===== src/rtl/rca_shift_add_mul_8b.sv =====
// 8x8 unsigned shift-and-add multiplier built around a ripple-carry adder.
// One partial-product add per CALC cycle, valid/ready on both sides.

module fa_cell (
  input  logic a,
  input  logic b,
  input  logic ci,
  output logic s,
  output logic co
);
  assign s  = a ^ b ^ ci;
  assign co = (a & b) | (ci & (a ^ b));
endmodule

module rca_8b_top (
  input  logic [7:0] x,
  input  logic [7:0] y,
  input  logic       carry_in,
  output logic [7:0] sum,
  output logic       carry_out
);
  logic [8:0] cy;

  assign cy[0] = carry_in;

  for (genvar i = 0; i < 8; i++) begin : g_bit
    fa_cell u_fa (
      .a  (x[i]),
      .b  (y[i]),
      .ci (cy[i]),
      .s  (sum[i]),
      .co (cy[i+1])
    );
  end

  assign carry_out = cy[8];
endmodule

module rca_shift_add_mul_8b #(
  parameter int WIDTH = 8
) (
  input  logic                 clk,
  input  logic                 reset,
  input  logic                 in_valid,
  output logic                 in_ready,
  input  logic [WIDTH-1:0]     x,
  input  logic [WIDTH-1:0]     y,
  output logic                 out_valid,
  input  logic                 out_ready,
  output logic [2*WIDTH-1:0]   product
);

  if (WIDTH != 8) begin : g_width_chk
    $error("rca_shift_add_mul_8b: WIDTH must be 8");
  end

  typedef enum logic [1:0] {
    IDLE = 2'd0,
    CALC = 2'd1,
    DONE = 2'd2
  } state_t;

  state_t      state;
  logic [7:0]  m;
  logic [7:0]  a;
  logic [7:0]  q;
  logic        c;
  logic [2:0]  count;

  logic [7:0]  add_y;
  logic [7:0]  add_s;
  logic        add_co;
  logic [15:0] shifted;
  logic        unused_c;

  assign add_y = q[0] ? m : 8'h00;

  rca_8b_top u_add (
    .x         (a),
    .y         (add_y),
    .carry_in  (1'b0),
    .sum       (add_s),
    .carry_out (add_co)
  );

  // {C',S,Q} shifted right by one; the dropped LSB is the consumed
  // multiplier bit, and the carry lands in A's MSB so it is never lost.
  assign shifted  = {add_co, add_s, q[7:1]};
  assign unused_c = c;

  always_ff @(posedge clk) begin
    if (reset) begin
      state     <= IDLE;
      in_ready  <= 1'b1;
      out_valid <= 1'b0;
      product   <= 16'h0000;
      m         <= 8'h00;
      a         <= 8'h00;
      q         <= 8'h00;
      c         <= 1'b0;
      count     <= 3'd0;
    end else begin
      unique case (state)
        IDLE: begin
          if (in_valid) begin
            m        <= x;
            q        <= y;
            a        <= 8'h00;
            c        <= 1'b0;
            count    <= 3'd0;
            state    <= CALC;
            in_ready <= 1'b0;
          end
        end
        CALC: begin
          a     <= shifted[15:8];
          q     <= shifted[7:0];
          c     <= 1'b0;
          count <= count + 3'd1;
          if (count == 3'd7) begin
            state     <= DONE;
            out_valid <= 1'b1;
            product   <= shifted;
          end
        end
        DONE: begin
          if (out_ready) begin
            state     <= IDLE;
            out_valid <= 1'b0;
            in_ready  <= 1'b1;
          end
        end
        default: begin
          state     <= IDLE;
          in_ready  <= 1'b1;
          out_valid <= 1'b0;
        end
      endcase
    end
  end

endmodule


===== config.mk =====
export PLATFORM = asap7
export DESIGN_NAME = rca_shift_add_mul_8b
export DESIGN_NICKNAME = d
export VERILOG_FILES = /design/src/rtl/rca_shift_add_mul_8b.sv
export SDC_FILE = /design/constraint.sdc
export NUM_CORES = 1
export LEC_CHECK = 0
export BUFFER_PORTS_ARGS = -buffer_cell BUFx2_ASAP7_75t_R
export CAP_MARGIN = 20
export CORE_ASPECT_RATIO = 0.9
export CORE_MARGIN = 1.5
export CORE_UTILIZATION = 52
export CORNER = WC
export DETAILED_ROUTE_END_ITERATION = 10
export GPL_ROUTABILITY_DRIVEN = 0
export HOLD_SLACK_MARGIN = 6.0
export PLACE_DENSITY = 0.75
export SETUP_SLACK_MARGIN = 30.0
export SLEW_MARGIN = 20
export SYNTH_ARGS = -nofsm -noshare
export SYNTH_HDL_FRONTEND = slang
export SYNTH_SLANG_ARGS = --single-unit

===== constraint.sdc =====
# times in ps, capacitances in fF
create_clock -name clk -period 700 [get_ports clk]
set_input_delay 0 -clock clk [delete_from_list [all_inputs] [get_ports clk]]
set_output_delay 0 -clock clk [all_outputs]
set_load 5 [all_outputs]

### Yosys cells after proc, flatten, opt, wreduce, memory -nomap -nowiden

Cells that the tools add are included.

* register bits: 47
* input port bits: 20
* output and inout bits: 18
* word-level logic and storage cells: 79

* add/sub/neg operators: 1
* equal/unequal tests: 6
* mux-type cells: 17
* bitwise operators: 39
* reductions and logical operators: 8

Operators by type and width (count)
* $pmux W8 S2: 2
* $mux W8: 3
* $and A1 B1 Y1: 15
* $xor A1 B1 Y1: 15
* $reduce_and A3 Y1: 3
* $or A1 B1 Y1: 7
* $mux W2: 3
* $ne A2 B2 Y1 const B: 3
* $pmux W1 S3: 2
* $pmux W2 S3: 1
* $pmux W3 S2: 1
* $reduce_and A2 Y1: 3
* $mux W1: 4
* $add A3 B1 Y3 const B: 1
* $eq A3 B3 Y1 const B: 1
* $mux W3: 1
* $eq A2 B1 Y1 const B: 1
* $eq A2 B2 Y1 const B: 1
* $logic_not A2 Y1: 1
* $not A1 Y1: 2
* $reduce_bool A2 Y1: 1

### Longest topological paths before layout

Gate-level depths: netlist of the first run.

* depth after elaboration: 17
* gate-level depth with buffers: 18
* gate-level depth less buffers: 17

### Modules after synthesis

From an unflattened synthesis of the first run, not the netlist that was laid out.

* cells, all modules: 270
* area, all modules: 34.657 um2

Modules (own cells, without submodules)
* rca_shift_add_mul_8b: instances 1, cells an instance 246, area an instance 31.857 um2, seq. area each 13.705 um2
* fa_cell: instances 8, cells an instance 3, area an instance 0.350 um2, seq. area each 0.000 um2

### Worst setup path after synthesis of the first run

No wires, ideal clock.

* path kind: reg2reg
* from: reg q[0]
* to: reg product[14]
* setup time: 8.5 ps
* arrival: 754.3 ps
* setup slack: -62.8 ps
* stages on the path, launching flop included: 19
* path buffers: 2
* period minus slack after synthesis: 762.8 ps
* cell sequence: DFFHQNx1 BUFx3 OR3x1 INVx1 FAx1 INVx1 FAx1 INVx1 FAx1 INVx1 FAx1 INVx1 FAx1 INVx1 FAx1 FAx1 OR3x1 OA211x2 BUFx2

* cells in the longest elaborated chain, start to end: 15
* elaborated cells between the ends (all ways): 28
* those cells by class: 1 x mux; 27 x bitwise

Ends and longest elaborated chain
* start, declared: line 66 `logic [7:0] q;`
* start signal, assigned: line 107 `q <= y;`
* start signal, assigned: line 117 `q <= shifted[7:0];`
* $mux W8 *: line 76 `assign add_y = q[0] ? m : 8'h00;`
* $and A1 B1 Y1 or $xor A1 B1 Y1 (tied branches): line 12 `assign co = (a & b) | (ci & (a ^ b));`
* $and A1 B1 Y1: line 12
* $or A1 B1 Y1: line 12
* $and A1 B1 Y1: line 12
* $or A1 B1 Y1: line 12
* $and A1 B1 Y1: line 12
* $or A1 B1 Y1: line 12
* $and A1 B1 Y1: line 12
* $or A1 B1 Y1: line 12
* $and A1 B1 Y1: line 12
* $or A1 B1 Y1: line 12
* $and A1 B1 Y1: line 12
* $or A1 B1 Y1: line 12
* $xor A1 B1 Y1 *: line 11 `assign s = a ^ b ^ ci;`
* via u_add.g_bit[7].u_fa.s: line 8 `output logic s,`
* end signal, assigned: line 123 `product <= shifted;`
* end, declared: line 50 `output logic [2*WIDTH-1:0] product`

The timed path passes the listed nets; every way through them passes the cells marked *.
A chain may end at the register's enable or synchronous reset.

### Final worst setup path of the first run

Same ends and word-level chain as after synthesis.

==> flow_metrics.env, run 1 <==
export IMPL_power_leakage_nw=487
export IMPL_totalPowerFinal_mw=0.116
export IMPL_vias=2325
export IMPL_numCtsBuffers=5
export IMPL_htree_levels=2
export IMPL_yosys_top_cells_count="DFFHQNx1, INVx1, OA211x2"
export IMPL_ant_nets=0
export IMPL_hold_viol=0
export IMPL_drc_errors=0
export IMPL_synth_async_reset_ratio=0
export IMPL_slew_viol_final=0
export IMPL_skew_ps=9.23
export IMPL_p_per_area_mw_per_mm2=2930
export IMPL_clock_sinks=47
export IMPL_dp_hpwl_um=389
export IMPL_grt_max_degree=32
export IMPL_synth_area_um2=34.4
export IMPL_yosysSeqAreaShare=0.399
export IMPL_yosysWarnings=1
export IMPL_rows=28
export IMPL_startpoint="q[0]"
export IMPL_area_delta_synth_final_pct=15.4
export IMPL_yosys_area_top_type="DFFHQNx1"
export IMPL_cp_slowest_cell="DFFHQNx1"
export IMPL_max_stage_delay_ps=108
export IMPL_timing_critical_path_mode_cell="FAx1"
export IMPL_reg2reg_from="q[0]"
export IMPL_min_period_over_period=1.04
export IMPL_violations="setup timing"
export IMPL_rsz0062_at_grt="yes"
export IMPL_start_kind="register"
export IMPL_setup_worst_path_end_class="register"
export IMPL_status="finished with violations"
export IMPL_viasPerCell=6.12
export IMPL_numPlacedInstances=319
export IMPL_crit_end="product[14]"
export IMPL_pre_cts_ws_ps=-30.7
export IMPL_grt_pass1_vias=2215
export IMPL_dieWidth_um=11.6
export IMPL_worstPathMaxFanout=4
export IMPL_worst_pin_slew_ps=242
export IMPL_setup_ws_ps=-30.5
export IMPL_grt_use_total=0.0575
export IMPL_r2r_setup_slack_ps=-30
export IMPL_syn_inst=256
export IMPL_peakVddDrop_mv=0.962
export IMPL_first_pass_iters=2
export IMPL_layoutNonFillerInstCount=380
export IMPL_initial_utilization=0.533
export IMPL_fp_dieH_um=10.7
export IMPL_cts_root_buf="BUFx2"
export IMPL_clock_path_buffers=2
export IMPL_reg2reg_to="product[14]"
export IMPL_cts_repair_resized=0
export IMPL_syn_avg_cell_area_um2=0.134
export IMPL_synth_area_leaders="DFFHQNx1, OA211x2, NAND2x1"
export IMPL_tritoncts="built"
export IMPL_coreArea_um2=64.5
export IMPL_dr_first_iter_drc_count=33
export IMPL_diodes=0
export IMPL_synthFlopType="DFFHQNx1"
export IMPL_grt_first_pass_wirelength_um=943
export IMPL_reg2reg_depth=16
export IMPL_worstPathArrival_ps=812
export IMPL_path_class="register to register"
export IMPL_yosysMostFrequentCell="DFFHQNx1"
export IMPL_maxCapViolations=0
export IMPL_fmax_ghz=1.37
export IMPL_relSlewSlack=0.245
export IMPL_setup_violations_final=2
export IMPL_design_die_area_um2=124
export IMPL_ioPinCount=38
export IMPL_period_needed_ps=730
export IMPL_yosys_area_top_type_share=0.399
export IMPL_portBuffers=37
export IMPL_wl_per_cell_um=1.50
export IMPL_ys_ff_latch=47
export IMPL_holdCritStartpoint="reset"
export IMPL_nets=350
export IMPL_grt_overflow=0
export IMPL_syn_nets=283
export IMPL_clk_latency_ps=83
export IMPL_wirelength_um=571
export IMPL_synth_cell_types=29
export IMPL_cp_required_ps=782
export IMPL_path_clk_slew_ps=64
export IMPL_min_path_type="primary input to register"
export IMPL_drive_gt1_frac=0.494
export IMPL_cp_cell_sequence="OR3x1 > INVx1 > FAx1 > INVx1 > FAx1 > INVx1 > FAx1 > INVx1 > FAx1 > INVx1 > FAx1 > INVx1 > FAx1 > FAx1 > OR3x1 > OA211x2"
[critical path, delay by kind of cell, from the launching register on]
family	cells	cell delay, ps
fa+ha+maj	7	321
compound gates	1	53
flops	1	108
buf+inv	6	155
simple gates	2	92
[flip-flops by register name, indices dropped and copies added (netlist names)]
signal and cells:
a 8, product 16, m 8, in_ready 1
state 2, count 3, out_valid 1, q 8
[final cells by class]
class	count	area [um^2]
fill	339	24.9
inverter	40	1.79
tap	56	1.63
multi-input combinational	131	14.6
clock buffer	8	0.714
timing repair buffer	98	7.16
sequential	47	13.7
[metrics by stage]
| step | TNS, ps | util | cell area [um^2] | hold WS (ps) |
|---|---|---|---|---|
| final | -48.0 | 0.614 | 39.6 | 6.43 |
| after global placement | -23.9 | 0.543 | 35.0 | 55.8 |
| after global routing | -96.4 | 0.614 | 39.6 | 6.70 |
| after CTS | -30.3 | 0.605 | 39.0 | 6.21 |
| after detailed placement | -46.7 | 0.543 | 35.0 | 56.0 |
| after floorplan | -38.5 | - | 34.4 | 40.2 |
[where the power goes]
group / switching (mW) / internal [mW] / total [mW]
Sequential: 0.00204 / 0.0648 / 0.0670
Clock: 0.0190 / 0.0126 / 0.0316
Combinational: 0.00804 / 0.00937 / 0.0178
Total: 0.0291 / 0.0867 / 0.116
[how the worst min path moves through the flow]
stage,endpoint,depth (start not counted)
global route,m[4],4
floorplan,q[7],3
CTS,q[0],5
detailed placement,m[3],2
global placement,m[2],2
finish,a[7],4
[cells by family after synthesis]
family / after synthesis / share of synthesized area
buffers and inverters: 78 / 0.175
DFF: 47 / 0.399
and+or+nand+nor: 65 / 0.170
AOI/OAI and AO/OA: 59 / 0.214
adders and majority gates: 7 / 0.0416
[cell usage in the layout (no fill, tap or decap)]
cell	count
BUFx2	104
AND2x4	1
NAND2x1	30
OA211x2	31
BUFx3	1
OA22x2	2
BUFx10	1
NOR2x2	1
INVx4	1
INVx1	39
AND4x1	1
AND2x2	10
OR2x2	3
FAx1	7
AO21x1	5
DFFHQNx1	47
AO32x1	1
OR4x2	1
NOR2x1	10
OA21x2	4
AND3x1	3
OAI21x1	1
AOI21x1	1
OAI22x1	7
OR3x1	5
AOI211x1	7
[timing repair]
item                                   in CTS  in global routing
setup endpoints to repair                   5                  6
endpoints found under the hold margin      21                  7
setup buffers                               3                  1
pin swaps                                   7                  4
hold buffers                               42                  7
[metal layers]
layer	routed length, um	up-vias	global-route usage
M7	0	-	0
M6	0	0	0
M5	34	0	0.0256
M4	48	28	0.0221
M3	264	112	0.114
M2	223	1256	0.119
M1	-	929	-
(Power assumes the default switching activity.)
==> inputs of run 2 (changes only) <==
--- a/config.mk
+++ b/config.mk
@@ -6,7 +6,6 @@
 export NUM_CORES = 1
 export LEC_CHECK = 0
 export BUFFER_PORTS_ARGS = -buffer_cell BUFx2_ASAP7_75t_R
-export CAP_MARGIN = 20
 export CORE_ASPECT_RATIO = 0.9
 export CORE_MARGIN = 1.5
 export CORE_UTILIZATION = 52
@@ -16,6 +15,7 @@
 export HOLD_SLACK_MARGIN = 6.0
 export PLACE_DENSITY = 0.75
 export SETUP_SLACK_MARGIN = 30.0
+export SKIP_CTS_REPAIR_TIMING = 1
 export SLEW_MARGIN = 20
 export SYNTH_ARGS = -nofsm -noshare
 export SYNTH_HDL_FRONTEND = slang
==> constraint.sdc (replaced) <==
# times in ps, capacitances in fF
create_clock -name clk -period 700 [get_ports clk]
set_input_delay 140 -clock clk [delete_from_list [all_inputs] [get_ports clk]]
set_output_delay 140 -clock clk [all_outputs]
set_load 5 [all_outputs]
==> run 2 against run 1 <==
The flow still finishes with violations (setup timing). Critical path type unchanged. Critical endpoint unchanged. Sequential power is essentially flat. First-iteration DRC count grew 110%. Final cell count shrank 13%. Fmax grew 2.1%.
==> flow_metrics.env, run 2 (synthesis results as in run 1) <==
export IMPL_timing_critical_path_mode_cell="FAx1"
export IMPL_dr_first_iter_drc_count=70
export IMPL_status="finished with violations"
export IMPL_path_clk_slew_ps=64
export IMPL_max_stage_delay_ps=112
export IMPL_period_needed_ps=716
export IMPL_path_buf_inv=6
export IMPL_final_area_um2=36.4
export IMPL_portBuffers=37
export IMPL_tritoncts="built"
export IMPL_dpl_instance_area_um2=35.0
export IMPL_wl_m3_um=233
export IMPL_final_cell_mix="BUFx2, DFFHQNx1, INVx1, OA211x2, NAND2x1"
export IMPL_r2r_setup_slack_ps=-16
export IMPL_clock_path_buffers=2
export IMPL_min_period_over_period=1.02
export IMPL_p_per_area_mw_per_mm2=3310
export IMPL_combPwrFrac=0.115
export IMPL_min_path_type="register to register"
export IMPL_layout_commonest_cell="BUFx2"
export IMPL_coreArea_um2=64.5
export IMPL_clk_latency_ps=86
export IMPL_peakVddDrop_mv=0.882
export IMPL_ant_nets=0
export IMPL_fp_dieH_um=10.7
export IMPL_grt_pass1_vias=1920
export IMPL_wirelength_um=525
export IMPL_fmax_ghz=1.40
export IMPL_first_pass_iters=3
export IMPL_grt_first_pass_wirelength_um=853
export IMPL_grt_use_total=0.0536
export IMPL_ioPinCount=38
export IMPL_rsz0062_at_grt="yes"
export IMPL_initial_utilization=0.533
export IMPL_wl_per_cell_um=1.59
export IMPL_largest_reg_flops=16
export IMPL_cpLargestDelayFamily="adder cells"
export IMPL_cts_root_buf="BUFx2"
export IMPL_htree_levels=2
export IMPL_rows=28
export IMPL_start_kind="register"
export IMPL_design_die_area_um2=124
export IMPL_clock_sinks=47
export IMPL_setup_ws_ps=-15.6
export IMPL_setup_worst_path_end_class="register"
export IMPL_slew_viol_final=0
export IMPL_nets=301
export IMPL_clkPwrFrac=0.330
export IMPL_switching_share=0.241
export IMPL_pre_cts_ws_ps=-33.3
export IMPL_grt_max_degree=32
export IMPL_path_class="register to register"
export IMPL_violations="setup timing"
export IMPL_dp_hpwl_um=375
export IMPL_p_seq_frac=0.555
export IMPL_skew_ps=9.20
export IMPL_relSlewSlack=0.329
export IMPL_holdWs_ps=86.2
export IMPL_fin_setup_tns_ps=-20.3
export IMPL_setup_violations_final=2
export IMPL_worstPathMaxFanout=5
export IMPL_viasPerCell=6.22
export IMPL_cp_cell_sequence="OR3x1 > INVx1 > FAx1 > INVx1 > FAx1 > INVx1 > FAx1 > INVx1 > FAx1 > INVx1 > FAx1 > INVx1 > FAx1 > FAx1 > OR3x1 > OA211x2"
export IMPL_power_leakage_nw=446
export IMPL_cp_required_ps=788
export IMPL_worst_pin_slew_ps=215
export IMPL_power_switching_mw=0.0290
export IMPL_regMostFlops="product"
export IMPL_worstPathArrival_ps=804
export IMPL_drive_gt1_frac=0.404
export IMPL_internal_power_mw=0.0912
export IMPL_wl_m2_um=219
export IMPL_grt_overflow=0
export IMPL_vias=2058
export IMPL_diodes=0
export IMPL_nFillCells=351
export IMPL_maxCapViolations=0
export IMPL_wl_m4_um=35
export IMPL_area_delta_synth_final_pct=6.03
export IMPL_cp_slowest_cell="DFFHQNx1"
export IMPL_hold_viol=0
export IMPL_drc_errors=0
export IMPL_numCtsBuffers=5
export IMPL_dieWidth_um=11.6
-- run 2: cell types whose count changed in the layout (fill, tap and decap cells not counted) --
cell / previous run / this run
BUFx2: 104 / 52
BUFx6f: 0 / 1
BUFx3: 1 / 0
BUFx4f: 0 / 1
BUFx10: 1 / 3
-- run 2: worst paths after layout --
path,start,endpoint,depth (start not counted)
worst min-delay path,q[5],q[4],1
worst min register to register,q[5],q[4],1
worst max-delay path,q[0],product[14],16
worst max register to register,q[0],product[14],16
-- run 2: worst register-to-register path: cells and delay by family (launching register included) --
family / cells / stage delay (ps)
AOI/OAI and AO/OA: 1 / 53
adders and majority gates: 7 / 308
buffers and inverters: 6 / 154
DFF: 1 / 112
and+or+nand+nor: 2 / 93
-- run 2: power by group through the flow --
stage | clock network (mW) | registers, mW | logic, mW
after floorplan | 0 | 0.0693 | 0.0122
after detailed placement | 0 | 0.0696 | 0.0133
after global placement | 0 | 0.0695 | 0.0133
final | 0.0399 | 0.0670 | 0.0138
after global routing | 0.0418 | 0.0672 | 0.0145
after CTS | 0.0398 | 0.0670 | 0.0134
-- run 2: per-layer routing --
layer / share of wire / vias up / GRT usage
M7: 0 / - / 0
M1: - / 831 / -
M3: 0.44 / 81 / 0.0947
M2: 0.42 / 1119 / 0.120
M5: 0.067 / 0 / 0.0293
M6: 0 / 0 / 0
M4: 0.067 / 27 / 0.0202
-- run 2: per-stage QoR --
stage | util | power [mW] | std cells
global route | 0.565 | 0.124 | 331
global placement | 0.543 | 0.0829 | 319
finish | 0.565 | 0.121 | 331
CTS | 0.558 | 0.120 | 327
floorplan | - | 0.0815 | 256
detailed placement | 0.543 | 0.0829 | 319
-- run 2: layout make-up --
class	count	area (um^2)	area share
Clock buffer	8	0.977	0.0268
Tap cell	56	1.63	0.0448
Sequential cell	47	13.7	0.376
Timing Repair Buffer	49	3.69	0.101
Multi-Input combinational cell	131	14.6	0.402
Inverter	40	1.79	0.0492
==> inputs of run 3 (changes only) <==
--- a/config.mk
+++ b/config.mk
@@ -19,4 +19,6 @@
 export SLEW_MARGIN = 20
 export SYNTH_ARGS = -nofsm -noshare
 export SYNTH_HDL_FRONTEND = slang
+export SYNTH_HIERARCHICAL = 1
+export SYNTH_MINIMUM_KEEP_SIZE = 0
 export SYNTH_SLANG_ARGS = --single-unit
==> run 3 against run 2 <==
The run still ends with setup timing unresolved. Setup slack got worse by 80 ps. Area after synthesis up 0.89%. Clock power decreased by 31%. Global-route usage up 0.10 points. Sequential share of layout area up 0.21 points. Synthesized cell count increased by 5.5%. Clock skew is 0.12 ps lower. Final cell count up 0.60%. Total power shrank 9.5%. Largest cell class unchanged.
==> flow_metrics.env, run 3 <==
export IMPL_worstPathArrival_ps=858
export IMPL_dr_first_iter_drc_count=64
export IMPL_dp_hpwl_um=390
export IMPL_r2r_setup_slack_ps=-95
export IMPL_syn_avg_cell_area_um2=0.128
export IMPL_coreArea_um2=64.9
export IMPL_fp_dieH_um=10.7
export IMPL_utilization=0.558
export IMPL_first_pass_iters=3
export IMPL_rsz0062_at_grt="yes"
export IMPL_drive_gt1_frac=0.426
export IMPL_wirelength_um=530
export IMPL_numPlacedInstances=324
export IMPL_grt_use_total=0.0547
export IMPL_layoutNonFillerInstCount=333
export IMPL_design_die_area_um2=125
export IMPL_tritoncts="built"
export IMPL_min_period_over_period=1.14
export IMPL_reg2reg_from="m[0]"
export IMPL_viasPerCell=6.29
export IMPL_synthAdderAreaFrac=0.0471
export IMPL_syn_inst=270
export IMPL_final_area_um2=36.2
export IMPL_dieWidth_um=11.6
export IMPL_setup_worst_path_end_class="register"
export IMPL_diodes=0
export IMPL_synth_area_um2=34.7
export IMPL_cts_root_buf="BUFx2"
export IMPL_clock_sinks=47
export IMPL_power_leakage_nw=454
export IMPL_vias=2095
export IMPL_power_switching_mw=0.0292
export IMPL_worstPathMaxFanout=2
export IMPL_clock_path_buffers=2
export IMPL_start_kind="register"
export IMPL_grt_first_pass_wirelength_um=893
export IMPL_hold_viol=0
export IMPL_hold_depth=3
export IMPL_synth_xor_area_frac=0
export IMPL_period_needed_ps=795
export IMPL_grt_overflow=0
export IMPL_p_per_area_mw_per_mm2=3010
export IMPL_wl_m4_um=46
export IMPL_worst_pin_slew_ps=211
export IMPL_cp_required_ps=763
export IMPL_area_delta_synth_final_pct=4.50
export IMPL_skew_ps=9.08
export IMPL_htree_levels=2
export IMPL_setup_ws_ps=-95.3
export IMPL_regMostFlops="product"
export IMPL_totalPowerFinal_mw=0.109
export IMPL_combPwrFrac=0.132
export IMPL_ys_ff_latch=47
export IMPL_switching_share=0.268
export IMPL_setup_violations_final=6
export IMPL_nets=304
export IMPL_drc_errors=0
export IMPL_min_path_type="primary input to register"
export IMPL_status="finished with violations"
export IMPL_rows=28
export IMPL_final_cell_mix="DFFHQNx1, BUFx2, INVx1, OA211x2, NAND2x1"
export IMPL_holdCritStartpoint="y[2]"
export IMPL_yosys_area_top_type="DFFHQNx1"
export IMPL_syn_nets=298
export IMPL_initial_utilization=0.534
export IMPL_internal_power_mw=0.0795
export IMPL_p_seq_frac=0.616
export IMPL_hold_end="q[2]"
export IMPL_violations="setup timing"
export IMPL_yosys_top_cells_count="DFFHQNx1, INVx1, OA211x2"
export IMPL_slew_viol_final=0
export IMPL_synth_cell_types=24
export IMPL_grt_max_degree=40
export IMPL_largest_reg_flops=16
export IMPL_dpl_instance_area_um2=35.5
export IMPL_synth_area_leaders="DFFHQNx1, OA211x2, NAND2x1"
export IMPL_holdWs_ps=89.5
export IMPL_wl_per_cell_um=1.59
export IMPL_grt_pass1_vias=2014
export IMPL_yosysWarnings=41
export IMPL_yosysMostFrequentCell="DFFHQNx1"
export IMPL_yosys_area_top_type_share=0.395
export IMPL_path_clk_slew_ps=66
export IMPL_relSlewSlack=0.341
export IMPL_reg2reg_depth=19
export IMPL_clkPwrFrac=0.252
export IMPL_yosys_area_share_simple=0.162
export IMPL_synth_async_reset_ratio=0
export IMPL_ant_nets=0
export IMPL_clk_latency_ps=84
export IMPL_synthFlopType="DFFHQNx1"
export IMPL_path_class="register to register"
export IMPL_peakVddDrop_mv=0.808
export IMPL_ioPinCount=38
export IMPL_reg2reg_to="a[6]"
export IMPL_yosysSeqAreaShare=0.395
export IMPL_numCtsBuffers=5
export IMPL_wl_m2_um=210
export IMPL_synth_comb_area_leader="compound AO/OA/AOI/OAI gates"
export IMPL_wl_m3_um=246
export IMPL_fmax_ghz=1.26
export IMPL_portBuffers=37
export IMPL_maxCapViolations=0
export IMPL_nFillCells=340
export IMPL_synth_compound_area_frac=0.211
==> run 3: cell count changes after synthesis, moves of 7 or more <==
cell / before / now
AOI211x1: 7 / 0
INVx3: 0 / 16
BUFx3: 3 / 14
OAI22x1: 7 / 0
AOI221x1: 0 / 7
BUFx6f: 13 / 3
INVx1: 39 / 31
AO32x1: 1 / 9
OA21x2: 4 / 11
==> run 3: power groups by stage <==
| stage | Clock, mW | Combinational, mW | Sequential, mW |
|---|---|---|---|
| after CTS | 0.0279 | 0.0143 | 0.0672 |
| after global routing | 0.0298 | 0.0152 | 0.0675 |
| after floorplan | 0 | 0.0133 | 0.0695 |
| after global placement | 0 | 0.0142 | 0.0698 |
| final | 0.0275 | 0.0144 | 0.0672 |
| after detailed placement | 0 | 0.0143 | 0.0698 |
==> run 3: final cells by class <==
class,count,area (um^2),area share
clock buffer,6,0.437,0.0121
clock inverter,2,0.146,0.00403
inverter,48,2.58,0.0713
multi-input combinational,131,14.6,0.403
sequential,47,13.7,0.378
tap,56,1.63,0.0451
tie,1,0.0437,0.00121
timing repair buffer,42,3.08,0.0849
==> run 3: worst max-delay path by stage <==
stage / start / endpoint / slack (ps) / cells past startpoint
finish: m[0] / a[6] / -95 / 19
global placement: q[0] / product[14] / -87 / 18
floorplan: q[0] / product[14] / -113 / 21
global route: m[0] / a[6] / -128 / 19
CTS: q[0] / a[6] / -119 / 18
detailed placement: q[0] / product[14] / -104 / 18
==> run 3: through the flow <==
stage               TNS, ps  worst slack (ps)
finish                 -311             -95.3
CTS                    -444              -119
floorplan              -352              -113
detailed placement     -368              -104
global route           -497              -128
global placement       -298             -87.1
==> run 3: cells by family after synthesis <==
group           Yosys count
simple gates             63
compound gates           60
fa+ha+maj                 8
other cells               1
buf+inv                  91
flops                    47
==> run 3: worst max-delay path, stage by stage (launching register included) <==
cell and delay, ps:
DFFHQNx1 103, NOR2x2 26, FAx1 46, INVx3 20, FAx1 45, INVx3 20
FAx1 45, INVx3 20, FAx1 47, INVx3 20, FAx1 45, INVx3 20
FAx1 45, INVx3 20, FAx1 46, INVx3 20, FAx1 95, INVx3 22
AO32x1 37, AND2x2 31
==> run 3: metal layers <==
metal | GRT usage | up-vias | share of wire
M1 | - | 847 | -
M2 | 0.115 | 1134 | 0.40
M3 | 0.105 | 86 | 0.46
M4 | 0.0261 | 28 | 0.087
M5 | 0.0214 | 0 | 0.051
M6 | 0 | 0 | 0
M7 | 0 | - | 0
